`src/rtl/ex_muldiv_if.sv`:
```
// Request/response bundle between the EX issue logic and the multi-cycle mul/div unit.
// The issue side is the master: it drives the operation and accepts the result.
interface ex_muldiv_if #(
  parameter int XLEN       = 32,
  parameter int REG_ADDR_W = 5
);
  logic                  in_valid;
  logic                  in_ready;
  logic [2:0]            op;
  logic [XLEN-1:0]       src1;
  logic [XLEN-1:0]       src2;
  logic [REG_ADDR_W-1:0] rd;
  logic                  out_valid;
  logic                  out_ready;
  logic [XLEN-1:0]       out_data;
  logic [REG_ADDR_W-1:0] out_rd;

  modport master (
    output in_valid, op, src1, src2, rd, out_ready,
    input  in_ready, out_valid, out_data, out_rd
  );

  modport slave (
    input  in_valid, op, src1, src2, rd, out_ready,
    output in_ready, out_valid, out_data, out_rd
  );
endinterface

```
`src/rtl/ex_muldiv.sv`:
```
// RV32M multiply/divide unit: XLEN/BITS_PER_CYCLE+1 edges per op (1 for divide special cases).
// Result is held in DONE until out_ready; no new accept until back in IDLE; flush aborts.
module ex_muldiv #(
  parameter int XLEN           = 32,
  parameter int BITS_PER_CYCLE = 1,
  parameter int REG_ADDR_W     = 5
) (
  input  logic       clk,
  input  logic       rst_n,
  input  logic       flush,
  output logic       busy,
  ex_muldiv_if.slave bus
);
  localparam int ITERS = XLEN / BITS_PER_CYCLE;
  localparam int CNT_W = $clog2(ITERS + 1);
  localparam logic [XLEN-1:0] MIN_VAL = {1'b1, {(XLEN-1){1'b0}}};

  localparam logic [2:0] OP_MUL    = 3'd0;
  localparam logic [2:0] OP_MULH   = 3'd1;
  localparam logic [2:0] OP_MULHSU = 3'd2;
  localparam logic [2:0] OP_MULHU  = 3'd3;
  localparam logic [2:0] OP_DIV    = 3'd4;
  localparam logic [2:0] OP_DIVU   = 3'd5;
  localparam logic [2:0] OP_REM    = 3'd6;
  localparam logic [2:0] OP_REMU   = 3'd7;

  typedef enum logic [1:0] {IDLE, CALC, FIX, DONE} state_t;

  state_t                state, state_nxt;
  logic [2:0]            op_q;
  logic [REG_ADDR_W-1:0] rd_q;
  logic [XLEN-1:0]       acc, lo, opnd, data_q;
  logic                  neg_q;
  logic [CNT_W-1:0]      cnt;

  // Operand conditioning at accept
  logic            is_div, signed1, signed2, s1, s2, div_zero, div_ovf, special, accept, neg_in;
  logic [XLEN-1:0] mag1, mag2;

  always_comb begin
    is_div   = bus.op[2];
    signed1  = (bus.op != OP_MULHU) && (bus.op != OP_DIVU) && (bus.op != OP_REMU);
    signed2  = (bus.op == OP_MUL) || (bus.op == OP_MULH) || (bus.op == OP_DIV) || (bus.op == OP_REM);
    s1       = signed1 & bus.src1[XLEN-1];
    s2       = signed2 & bus.src2[XLEN-1];
    mag1     = s1 ? -bus.src1 : bus.src1;
    mag2     = s2 ? -bus.src2 : bus.src2;
    div_zero = is_div && (bus.src2 == '0);
    div_ovf  = ((bus.op == OP_DIV) || (bus.op == OP_REM)) &&
               (bus.src1 == MIN_VAL) && (bus.src2 == '1);
    special  = div_zero || div_ovf;
    neg_in   = (is_div && bus.op[1]) ? s1 : (s1 ^ s2);
    accept   = bus.in_valid && (state == IDLE) && !flush;
  end

  // One iteration step; {acc,lo} is the product for multiply, {remainder,dividend/quotient} for divide
  logic [XLEN-1:0] m_hi, m_lo, d_rem, d_quo;
  logic [XLEN:0]   m_sum, d_trial;

  always_comb begin
    m_hi    = acc;
    m_lo    = lo;
    d_rem   = acc;
    d_quo   = lo;
    m_sum   = '0;
    d_trial = '0;
    for (int i = 0; i < BITS_PER_CYCLE; i++) begin
      m_sum   = {1'b0, m_hi} + (m_lo[0] ? {1'b0, opnd} : '0);
      m_lo    = {m_sum[0], m_lo[XLEN-1:1]};
      m_hi    = m_sum[XLEN:1];
      d_trial = {d_rem, d_quo[XLEN-1]};
      d_quo   = {d_quo[XLEN-2:0], 1'b0};
      if (d_trial >= {1'b0, opnd}) begin
        d_trial  = d_trial - {1'b0, opnd};
        d_quo[0] = 1'b1;
      end
      d_rem = d_trial[XLEN-1:0];
    end
  end

  logic [2*XLEN-1:0] prod_s;
  logic [XLEN-1:0]   fix_res;

  always_comb begin
    prod_s = neg_q ? -{acc, lo} : {acc, lo};
    case (op_q)
      OP_MUL:                      fix_res = prod_s[XLEN-1:0];
      OP_MULH, OP_MULHSU, OP_MULHU: fix_res = prod_s[2*XLEN-1:XLEN];
      OP_DIV, OP_DIVU:             fix_res = neg_q ? -lo : lo;
      default:                     fix_res = neg_q ? -acc : acc;
    endcase
  end

  always_ff @(posedge clk or negedge rst_n) begin
    if (!rst_n) begin
      state <= IDLE;
    end else begin
      state <= state_nxt;
    end
  end

  always_comb begin
    state_nxt = state;
    case (state)
      IDLE: if (bus.in_valid) state_nxt = special ? FIX : CALC;
      CALC: if (cnt == CNT_W'(1)) state_nxt = FIX;
      FIX:  state_nxt = DONE;
      DONE: if (bus.out_ready) state_nxt = IDLE;
      default: state_nxt = IDLE;
    endcase
    if (flush) state_nxt = IDLE;
  end

  always_ff @(posedge clk or negedge rst_n) begin
    if (!rst_n) begin
      op_q   <= '0;
      rd_q   <= '0;
      acc    <= '0;
      lo     <= '0;
      opnd   <= '0;
      neg_q  <= 1'b0;
      cnt    <= '0;
      data_q <= '0;
    end else if (accept) begin
      op_q <= bus.op;
      rd_q <= bus.rd;
      cnt  <= CNT_W'(ITERS);
      if (special) begin
        // Special cases skip CALC: preload quotient/remainder so FIX selects them unsigned
        neg_q <= 1'b0;
        opnd  <= '0;
        lo    <= div_zero ? '1 : MIN_VAL;
        acc   <= div_zero ? bus.src1 : '0;
      end else begin
        neg_q <= neg_in;
        acc   <= '0;
        lo    <= is_div ? mag1 : mag2;
        opnd  <= is_div ? mag2 : mag1;
      end
    end else if (state == CALC) begin
      acc <= op_q[2] ? d_rem : m_hi;
      lo  <= op_q[2] ? d_quo : m_lo;
      cnt <= cnt - 1'b1;
    end else if (state == FIX) begin
      data_q <= (rd_q == '0) ? '0 : fix_res;
    end
  end

  assign bus.in_ready  = (state == IDLE);
  assign bus.out_valid = (state == DONE);
  assign bus.out_data  = data_q;
  assign bus.out_rd    = rd_q;
  assign busy          = (state != IDLE);
endmodule

```
`src/flat_wrapper.sv`:
```
// flat-port wrapper written by rule: the top's interface ports become plain ports
module ex_muldiv_flat 
#(
  parameter int XLEN           = 32,
  parameter int BITS_PER_CYCLE = 1,
  parameter int REG_ADDR_W     = 5
)
  (clk, rst_n, flush, busy, bus_in_valid, bus_op, bus_src1, bus_src2, bus_rd, bus_out_ready, bus_in_ready, bus_out_valid, bus_out_data, bus_out_rd);
  ex_muldiv_if #(.XLEN(XLEN), .REG_ADDR_W(REG_ADDR_W)) bus_i ();
  input  logic clk;
  input  logic rst_n;
  input  logic flush;
  output logic busy;
  input wire logic [$bits(bus_i.in_valid)-1:0] bus_in_valid;
  input wire logic [$bits(bus_i.op)-1:0] bus_op;
  input wire logic [$bits(bus_i.src1)-1:0] bus_src1;
  input wire logic [$bits(bus_i.src2)-1:0] bus_src2;
  input wire logic [$bits(bus_i.rd)-1:0] bus_rd;
  input wire logic [$bits(bus_i.out_ready)-1:0] bus_out_ready;
  output wire logic [$bits(bus_i.in_ready)-1:0] bus_in_ready;
  output wire logic [$bits(bus_i.out_valid)-1:0] bus_out_valid;
  output wire logic [$bits(bus_i.out_data)-1:0] bus_out_data;
  output wire logic [$bits(bus_i.out_rd)-1:0] bus_out_rd;
  assign bus_i.in_valid = bus_in_valid;
  assign bus_i.op = bus_op;
  assign bus_i.src1 = bus_src1;
  assign bus_i.src2 = bus_src2;
  assign bus_i.rd = bus_rd;
  assign bus_i.out_ready = bus_out_ready;
  assign bus_in_ready = bus_i.in_ready;
  assign bus_out_valid = bus_i.out_valid;
  assign bus_out_data = bus_i.out_data;
  assign bus_out_rd = bus_i.out_rd;
  ex_muldiv #(.XLEN(XLEN), .BITS_PER_CYCLE(BITS_PER_CYCLE), .REG_ADDR_W(REG_ADDR_W)) u_core (.clk(clk), .rst_n(rst_n), .flush(flush), .busy(busy), .bus(bus_i));
endmodule
```
`config.mk`:
```
export PLATFORM = ihp-sg13g2
export DESIGN_NAME = ex_muldiv_flat
export DESIGN_NICKNAME = d
export VERILOG_FILES = /design/src/rtl/ex_muldiv_if.sv /design/src/rtl/ex_muldiv.sv /design/src/flat_wrapper.sv
export SDC_FILE = /design/constraint.sdc
export NUM_CORES = 1
export LEC_CHECK = 0
export BUFFER_PORTS_ARGS = -buffer_cell sg13g2_buf_2
export CAP_MARGIN = 25
export CORE_MARGIN = 22
export CORE_UTILIZATION = 40
export CTS_CLUSTER_SIZE = 4
export DETAILED_ROUTE_END_ITERATION = 8
export GPL_TIMING_DRIVEN = 0
export HOLD_SLACK_MARGIN = 0.03
export PLACE_DENSITY = 0.52
export SLEW_MARGIN = 20
export SYNTH_ARGS = -nofsm -noshare
export SYNTH_HDL_FRONTEND = slang
export SYNTH_SLANG_ARGS = --single-unit
```
`constraint.sdc`:
```
create_clock -name clk -period 4.74 [get_ports clk]
set_input_delay 0.474 -clock clk [delete_from_list [all_inputs] [get_ports clk]]
set_output_delay 0.474 -clock clk [all_outputs]
set_load 0.05 [all_outputs]
```
-- Word-level counts from Yosys, hierarchy flattened
Cells that the tools add are included.
- output and inout bits: 40
- ROM bits: 0
- bits of input ports: 77
- bits in writable memories: 0
- memories: 0
- latch bits: 0
- bits in registers: 145
- multipliers: 0
- add/subtract/negate cells: 8
- div/mod/pow operators: 0
- $lt $le $gt $ge: 1
- equal/unequal tests: 20
- shift-type cells: 0
- muxes and demuxes: 33
- bitwise logic cells: 5
- reductions and logical operators: 25
- operator list (cell ; count):
    32-bit 2-to-1 mux ; 19
    32-bit negator ; 4
    32-bit case mux with 3 select lines ; 1
    32-bit == test, second input constant ; 2
    64-bit 2-to-1 mux ; 1
    64-bit negator ; 1
    32-bit by 32-bit adder with 33-bit output ; 1
    33-bit by 32-bit >= comparator with 1-bit output ; 1
    32-bit logical NOT ; 1
    32-bit subtractor ; 1
    31-bit 2-to-1 mux ; 1
    3-bit == test, second input constant ; 4
    6-bit 2-to-1 mux ; 2
    3-bit inequality test, second input constant ; 4
    2-bit 2-to-1 mux ; 5
    1-bit logical AND ; 8
    2-bit case mux with 4 select lines ; 1
    3-bit by 1-bit == test with 1-bit output, second input constant ; 2
    3-bit by 2-bit == test with 1-bit output, second input constant ; 2
    6-bit by 1-bit == test with 1-bit output, second input constant ; 1
    3-bit logical NOT ; 2
    3-bit by 2-bit inequality test with 1-bit output, second input constant ; 2
    3-bit AND reduction ; 2
    6-bit by 1-bit subtractor with 6-bit output, second input constant ; 1
    other kinds (13) ; 23

-- Depth between registers and ports, before layout
Gate-level depths: netlist (run 1).
- depth in word-level cells: 9
- depth in mapped cells: 20

-- Least setup slack after synthesis (run 1)
Ideal clock, no wire load.
- kind: in2reg
- from: input bus_src2[1]
- to: register u_core.acc[27]
- cell stages on the path: 19
- library setup time: 117 ps
- buffers on the path: 7
- data arrival time: 2411 ps
- setup slack: 2212 ps
- cells stage by stage: buf_4 > nor4_2 > and4_1 > buf_2 > nand3b_1 > or4_1 > buf_4 > nor4_2 > and3_1 > and2_1 > buf_2 > and2_1 > buf_2 > and2_1 > buf_2 > buf_4 > a22oi_1 > o21ai_1 > a21o_1
- word-level cells in the longest chain between the ends: 5
- elaborated cells between the ends (all ways): 8
- classes of those cells: eq/ne (1); mux (3); reduce/logical (4)
- RTL lines (what ; line ; source):
    start, declared ; flat_wrapper.sv:17 ; input wire logic [$bits(bus_i.src2)-1:0] bus_src2;
    32-bit logical NOT or 32-bit == test (tied branches) ; ex_muldiv.sv:48, ex_muldiv.sv:50 ;
    1-bit logical AND, on equally long branches ; ex_muldiv.sv:48, ex_muldiv.sv:50 ;
    32-bit 2-to-1 mux or 1-bit logical OR (tied branches) ; ex_muldiv.sv:133, ex_muldiv.sv:51 ;
    32-bit 2-to-1 mux (*) ; ex_muldiv.sv:128 ; if (special) begin
    32-bit 2-to-1 mux (*) ; ex_muldiv.sv:124 ; end else if (accept) begin
    end signal, assigned ; ex_muldiv.sv:133 ; acc <= div_zero ? bus.src1 : '0;
    end signal, assigned ; ex_muldiv.sv:141 ; acc <= op_q[2] ? d_rem : m_hi;
    end, declared ; ex_muldiv.sv:32 ; logic [XLEN-1:0] acc, lo, opnd, data_q;
Mark *: on every way between the ends. The rest lies on a longest branch, timed or not.
A chain may end at the register's enable or synchronous reset.

-- Worst setup path in the final report (run 1)
- from: register u_core.lo[0]
- to: register u_core.acc[22]
- word-level cells in the longest chain between the ends: 5
- RTL lines (what ; line ; source):
    start, declared ; ex_muldiv.sv:32 ;
    start signal, assigned ; ex_muldiv.sv:132 ; lo <= div_zero ? '1 : MIN_VAL;
    start signal, assigned ; ex_muldiv.sv:137 ; lo <= is_div ? mag1 : mag2;
    start signal, assigned ; ex_muldiv.sv:142 ; lo <= op_q[2] ? d_quo : m_lo;
    32-bit 2-to-1 mux ; ex_muldiv.sv:68 ; m_sum = {1'b0, m_hi} + (m_lo[0] ? {1'b0, opnd} : '0);
    32-bit by 32-bit adder with 33-bit output ; ex_muldiv.sv:68 ;
    32-bit 2-to-1 mux ; ex_muldiv.sv:141 ;
    32-bit 2-to-1 mux ; ex_muldiv.sv:140 ; end else if (state == CALC) begin
    32-bit 2-to-1 mux ; ex_muldiv.sv:124 ;
No other way between the ends. The select of a mux whose other input is x is not followed.

==> results of run 1 <==
cell type report:
cell class,count,area (µm²)
Multi-Input combinational cell,1879,18800
Sequential cell,145,7100
Timing Repair Buffer,287,2250
Clock buffer,49,1500
Buffer,328,2840
Inverter,96,526
Fill cell,4739,39400
Clock inverter,15,81.6
registers in the layout, indices dropped and copies added, names as in the netlist:
signal / flops
u_core.bus.out_rd: 5
u_core.bus.out_data: 32
u_core.opnd: 32
u_core.op_q: 3
u_core.lo: 32
u_core.state: 2
u_core.cnt: 6
u_core.neg_q: 1
u_core.acc: 32
layout by cell type (no fill, tap or decap), types with 50 or more instances in the layout:
cell type / netlist / final
buf_2: 53 / 146
nand3_1: 88 / 88
o21ai_1: 304 / 304
and2_1: 50 / 50
nor2_1: 205 / 205
nor3_1: 57 / 57
inv_1: 94 / 109
xnor2_1: 155 / 155
dfrbpq_1: 145 / 145
a21oi_1: 189 / 189
a22oi_1: 92 / 92
buf_1: 243 / 437
nand2b_1: 57 / 57
nor2b_1: 50 / 50
nand2_1: 260 / 260
a221oi_1: 54 / 54
metrics by stage:
stage	power, W	setup slack [ns]	utilization, %
2_1_floorplan	0.00584	2.21	-
3_3_place_gp	0.00732	1.53	41.5
3_5_place_dp	0.00760	0.169	43.5
4_1_cts	0.00915	0.162	45.6
5_1_grt	0.00975	0.140	45.7
6_report	0.00928	0.340	45.7
per-layer routing:
| metal | share of wire, % | vias to the layer above |
|---|---|---|
| Metal2 | 43 | 9728 |
| Metal1 | - | 9144 |
| Metal3 | 46 | 1353 |
| Metal4 | 11 | 35 |
| Metal5 | 0.40 | - |
report_power, final:
part           switching, W  total (W)  internal [W]
clock network      0.000522    0.00154       0.00101
logic               0.00346    0.00532       0.00186
registers          0.000139    0.00243       0.00229
logic make-up (layout without fill, tap and decap cells):
group	Yosys count	count (layout)
compound gates	690	690
flops	145	145
simple gates	962	962
mux	26	26
xor+xnor	201	201
buf+inv	424	775
what timing repair did:
| item | CTS | global route |
|---|---|---|
| endpoints found under the hold margin | 0 | 0 |
| resized for setup | 0 | 2 |
| endpoints found under the setup margin | 0 | 4 |
path summary, 6_finish.rpt:
check,end,from,cells past startpoint,slack [ns]
worst max-delay path,u_core.acc[22],u_core.lo[0],19,0.34
worst min-delay path,u_core.state[1],flush,2,0.23
worst max register to register,u_core.acc[22],u_core.lo[0],19,0.34
worst min register to register,u_core.cnt[1],u_core.cnt[1],2,0.31
max in group asynchronous,u_core.lo[18],rst_n,6,3.04
min in group asynchronous,u_core.lo[20],rst_n,3,0.74
==> impl_results.md, run 1 <==
* Vias in the first global route at 19076
* Share of layout cells above drive strength 1 at 8.75%
* Detailed-route via count at 20260
* Largest net degree at the start of global routing at 17
* DRT antenna net count at 0
* Post-CTS Setup Bufs at 0
* Routability cong. at 0.542
* WHS at 0.227 ns
* Syn_nets at 2525
* 1st-pass router iterations at 7
* Final setup fails at 0
* Seq cells post-synth at 145
* Critical Path Slowest Stage Cell: buf_1
* Setup CP Type: register to register
* Clock buffer depth at 3
* Die height at 315 µm
* Post-Synthesis Cell Area at 29300 µm²
* Slew HR at 81.1%
* Post-route DRC at 0
* Fin area at 33100 µm²
* Period utilisation layout at 92.8%
* Clock root buffer: buf_8
* Die area at 98900 µm²
* Final min period at 4.40 ns
* Crit start category: register
* GRT Metal4 Usage at 2.29%
* Synth warn at 1
* First-pass GRT wire length at 163000 µm
* F_max at 227 MHz
* Port Buffer Count at 91
* Post-synth cell types at 36
* Gr ovfl total at 0
* Most used cell, CP: buf_1
* Htree depth at 5
* Max-fanout violation count at 1
* CTS Buf Count at 49
* CP Data Arrival Time at 4.63 ns
* Fin Setup TNS at 0 ns
* DR WL Metal3 at 54700 µm
* Max VDD drop at 6.33 mV
* Crit-path cells: buf_8 > buf_4 > buf_1 > buf_2 > buf_1 > buf_2 > buf_1 > buf_2 > buf_2 > buf_1 > buf_1 > buf_1 > buf_1 > buf_1 > buf_2 > o21ai_1 > a21o_1 > a221oi_1 > a22oi_1
* Synth Flop Type: dfrbpq_1
* Core area at 72500 µm²
* Post-synthesis xor/xnor area fraction at 9.97%
* # diodes at 0
* Static Leak at 2580 nW
* # Taps at 0
* Failing checks: max-fanout violations
* Gate Count Post-Synth at 2448
* Fin. Hold Viols at 0
* Synth top area share at 24.3%
* Hold Buf Count CTS at 0
* Starting Density at 40.4%
* Final Slew Violations at 0
* Placement-stage cell area at 31500 µm²
* Post-synthesis mux area share at 1.61%
* Synth area leader: dfrbpq_1
* Total Routed Length at 119000 µm
* Combinational family with the most area after synthesis: simple AND/OR/NAND/NOR gates
* P&R area growth vs syn at 13.1%
* Global routing usage on Metal3 at 25.4%
* RSZ-0062 raised after global routing: false
* Initial DRC Count at 1742
* Via density per instance at 7.24
* Setup crit end kind: register
* Finished Layout Cells at 2799
* Clock skew at 0.0140 ns
* IO Pins at 117
* Outcome: finished with violations
* PD cells at 280 nW/µm²
* Metal4 wire length at 13000 µm
* Post-DR wirelength/cell at 42.6 µm
* Synth top area cells: dfrbpq_1, o21ai_1, xnor2_1, nand2_1, buf_1
* Compound-Gate Fraction of Synth Area at 23.6%
* Cell family with most CP delay: buffers and inverters
* Simple-gate share of the synthesized area at 29.1%
* Hold Crit Class: primary input to register
* Largest stage delay, worst path at 0.37 ns
* Clock latency on the worst-skew pair at 0.39 ns
* CTS tree: built
* Top post-synthesis cells by count: o21ai_1, nand2_1, buf_1
* Worst path bufs/invs at 15
* Metal2 wire length at 51100 µm
* GR Metal2 Demand/Resource at 35.0%
* Worst Tran Pin Value at 0.473 ns
* Max FO, Critical Path at 8
* Std cell rows at 71
* Worst EP required at 4.97 ns
* Hpwl dp at 99500 µm
* Total Routing Usage GR at 15.4%
* # clock sinks at 145
* Synthesized area per cell at 12.0 µm²
* Initial antenna violation count at 0
* GR peak layer: Metal2
* Placed instance count at 2735
* Sequential area share after synthesis at 24.3%
* Total Nets Final at 2863
* Clk slew on worst S/H paths at 0.03 ns
* Die X at 315 µm
* MaxCap Viol Count at 0
* Most common cell in the netlist: o21ai_1
Power figures use the tool's default switching activity.
==> run 2: changes to the inputs <==
- CORE_MARGIN: 22 -> 20
==> run 2 against run 1 <==
- sequential share of layout area barely moved
- largest cell class unchanged
- utilization rose by 0.65 points
- hold slack improved by 0.0039 ns
- cell area hardly changed
- the run still ends with max-fanout violations unresolved
- fmax shrank 2.6%
- critical path type unchanged
- critical path depth is the same
- global-route usage is 0.34 points higher
==> impl_results.md, run 2 (synthesized netlist as in run 1, its figures left out) <==
* Outcome: finished with violations
* Failing checks: max-fanout violations
* Port Buffer Count at 91 (unchanged)
* Clk slew on worst S/H paths at 0.03 ns (about the same)
* MaxCap Viol Count at 0 (unchanged)
* Internal power at 0.00516 W (about the same)
* Post-CTS Setup Bufs at 0 (unchanged)
* Static Leak at 2520 nW (-2.3%)
* Setup crit end kind: register
* Total Routed Length at 120000 µm (+0.46%)
* Htree depth at 5 (unchanged)
* Final setup fails at 0 (unchanged)
* First-pass GRT wire length at 165000 µm (+0.88%)
* RSZ-0062 raised after global routing: false
* Commonest non-fill, non-tap cell in the layout: buf_1
* Total Routing Usage GR at 15.7% (+0.34 points)
* Fill cell count at 4640 (-2.1%)
* Post-DR wirelength/cell at 42.8 µm (+0.46%)
* Max-fanout violation count at 1 (unchanged)
* Slack of the worst reg-to-reg path at 0.22 ns (-0.12 ns)
* Core area at 71500 µm² (-1.4%)
* Placed instance count at 2735 (unchanged)
* Clock buffer depth at 3 (unchanged)
* Crit start category: register
* Vias in the first global route at 19136 (+0.31%)
* Worst Tran Pin Value at 0.523 ns (+0.0501 ns)
* GRT Metal4 Usage at 2.10% (-0.19 points)
* Gr ovfl total at 0 (unchanged)
* P&R area growth vs syn at 13.1% (about the same)
* Global routing usage on Metal3 at 25.8% (+0.42 points)
* Finished Layout Cells at 2799 (unchanged)
* Clock latency on the worst-skew pair at 0.39 ns (about the same)
* Die area at 96400 µm² (-2.5%)
* PD cells at 281 nW/µm² (about the same)
* Final Slew Violations at 0 (unchanged)
* Std cell rows at 70 (-1.4%)
* Hold EP: u_core.state[1]
* F_max at 221 MHz (-2.6%)
* Starting Density at 40.9% (+0.58 points)
* Period utilisation layout at 95.3% (+2.5 points)
* Die X at 311 µm (-1.3%)
* Post-route DRC at 0 (unchanged)
* Setup WS pre-CTS at 0.140 ns (-0.0290 ns)
* Largest net degree at the start of global routing at 17 (unchanged)
* Clock root buffer: buf_8
* Hold Crit Depth at 2 (unchanged)
* CTS tree: built
* FF-to-FF path depth at 19 (unchanged)
* Hpwl dp at 99700 µm (+0.22%)
* Total Nets Final at 2863 (unchanged)
* # clock sinks at 145 (unchanged)
* Detailed-route via count at 20424 (+0.81%)
* CP Data Arrival Time at 4.73 ns (+0.10 ns)
* Routability cong. at 0.543 (+0.17%)
* DRT antenna net count at 0 (unchanged)
* GR peak layer: Metal2
* IO Pins at 117 (unchanged)
* CTS Buf Count at 49 (unchanged)
* Fin Setup TNS at 0 ns (unchanged)
* Final min period at 4.52 ns (+0.118 ns)
* Combinational share of power at 57.4% (about the same)
* Initial antenna violation count at 0 (unchanged)
* Clock skew at 0.0235 ns (+0.00953 ns)
* # diodes at 0 (unchanged)
* Hold Crit Class: primary input to register
* Hold Buf Count CTS at 0 (unchanged)
* 1st-pass router iterations at 5 (-2)
* GR Metal2 Demand/Resource at 36.1% (+1.1 points)
* Share of layout cells above drive strength 1 at 8.72% (-0.036 points)
* Initial DRC Count at 1909 (+9.6%)
* Hold Path Origin: flush
* Sw Ratio at 44.4% (about the same)
* R2r endpoint: u_core.acc[22]
* Setup CP Type: register to register
* Max VDD drop at 8.09 mV (+28%)
* Psw at 0.00413 W (+0.17%)
* Total power at 0.00929 W (about the same)
* Clock share of power at 16.5% (about the same)
* Die height at 311 µm (-1.3%)
* Worst EP required at 4.95 ns (-0.02 ns)
* Slew HR at 79.1% (-2.0 points)
* # Taps at 0 (unchanged)
* Most frequent cells in the layout: buf_1, o21ai_1, nand2_1, nor2_1, a21oi_1
* Via density per instance at 7.30 (+0.81%)
* Resize count post-CTS at 0 (unchanged)
* Worst setup margin at 0.222 ns (-0.118 ns)
* Sequential power share at 26.1% (about the same)
* Reg2reg start: u_core.lo[0]
* Max FO, Critical Path at 8 (unchanged)
* Fin. Hold Viols at 0 (unchanged)
* Finished Core Util at 46.3% (+0.65 points)
==> run 2: metrics by stage <==
step | area, µm² | hold WS [ns]
floorplan | 29300 | 0.278
global route | 33100 | 0.197
detailed placement | 31500 | 0.297
CTS | 33100 | 0.190
finish | 33100 | 0.231
global placement | 30100 | 0.292
==> run 2: final cells by class <==
type | count | area [µm²] | share of cell area (%)
multi-input cells | 1879 | 18800 | 56.8
clock inverters | 15 | 81.6 | 0.247
plain buffers | 328 | 2840 | 8.58
repair buffers | 287 | 2250 | 6.80
clock buffers | 49 | 1500 | 4.54
flip-flops and latches | 145 | 7100 | 21.5
inverters | 96 | 526 | 1.59
==> run 2: power by group through the flow <==
stage / Sequential, W / Clock, W / Combinational [W]
final: 0.00243 / 0.00153 / 0.00533
after global routing: 0.00245 / 0.00159 / 0.00570
after CTS: 0.00243 / 0.00153 / 0.00520
after detailed placement: 0.00244 / 0 / 0.00517
after global placement: 0.00244 / 0 / 0.00487
after floorplan: 0.00260 / 0 / 0.00324
==> run 2: worst max-delay path by stage <==
stage / depth (start not counted) / endpoint / startpoint
2_1_floorplan: 19 / u_core.acc[27] / bus_src2[1]
3_3_place_gp: 12 / u_core.acc[20] / u_core.lo[0]
3_5_place_dp: 19 / u_core.acc[0] / u_core.lo[0]
4_1_cts: 19 / u_core.acc[20] / u_core.lo[0]
5_1_grt: 19 / u_core.acc[0] / u_core.lo[0]
6_report: 19 / u_core.acc[22] / u_core.lo[0]
==> run 2: worst max-delay path: stages, from the launching register on <==
cell,delay (ns)
dfrbpq_1,0.18
buf_8,0.10
buf_4,0.12
buf_1,0.24
buf_2,0.21
buf_1,0.24
buf_2,0.19
buf_1,0.29
buf_2,0.22
buf_1,0.32
buf_1,0.24
buf_1,0.36
buf_1,0.22
buf_1,0.38
buf_1,0.22
buf_2,0.26
o21ai_1,0.09
a21o_1,0.13
a221oi_1,0.15
a22oi_1,0.14
==> run 2: metal layers <==
metal | vias up | wire length [µm]
Metal3 | 1470 | 54400
Metal4 | 65 | 13000
Metal1 | 9159 | -
Metal2 | 9730 | 51800
Metal5 | - | 716
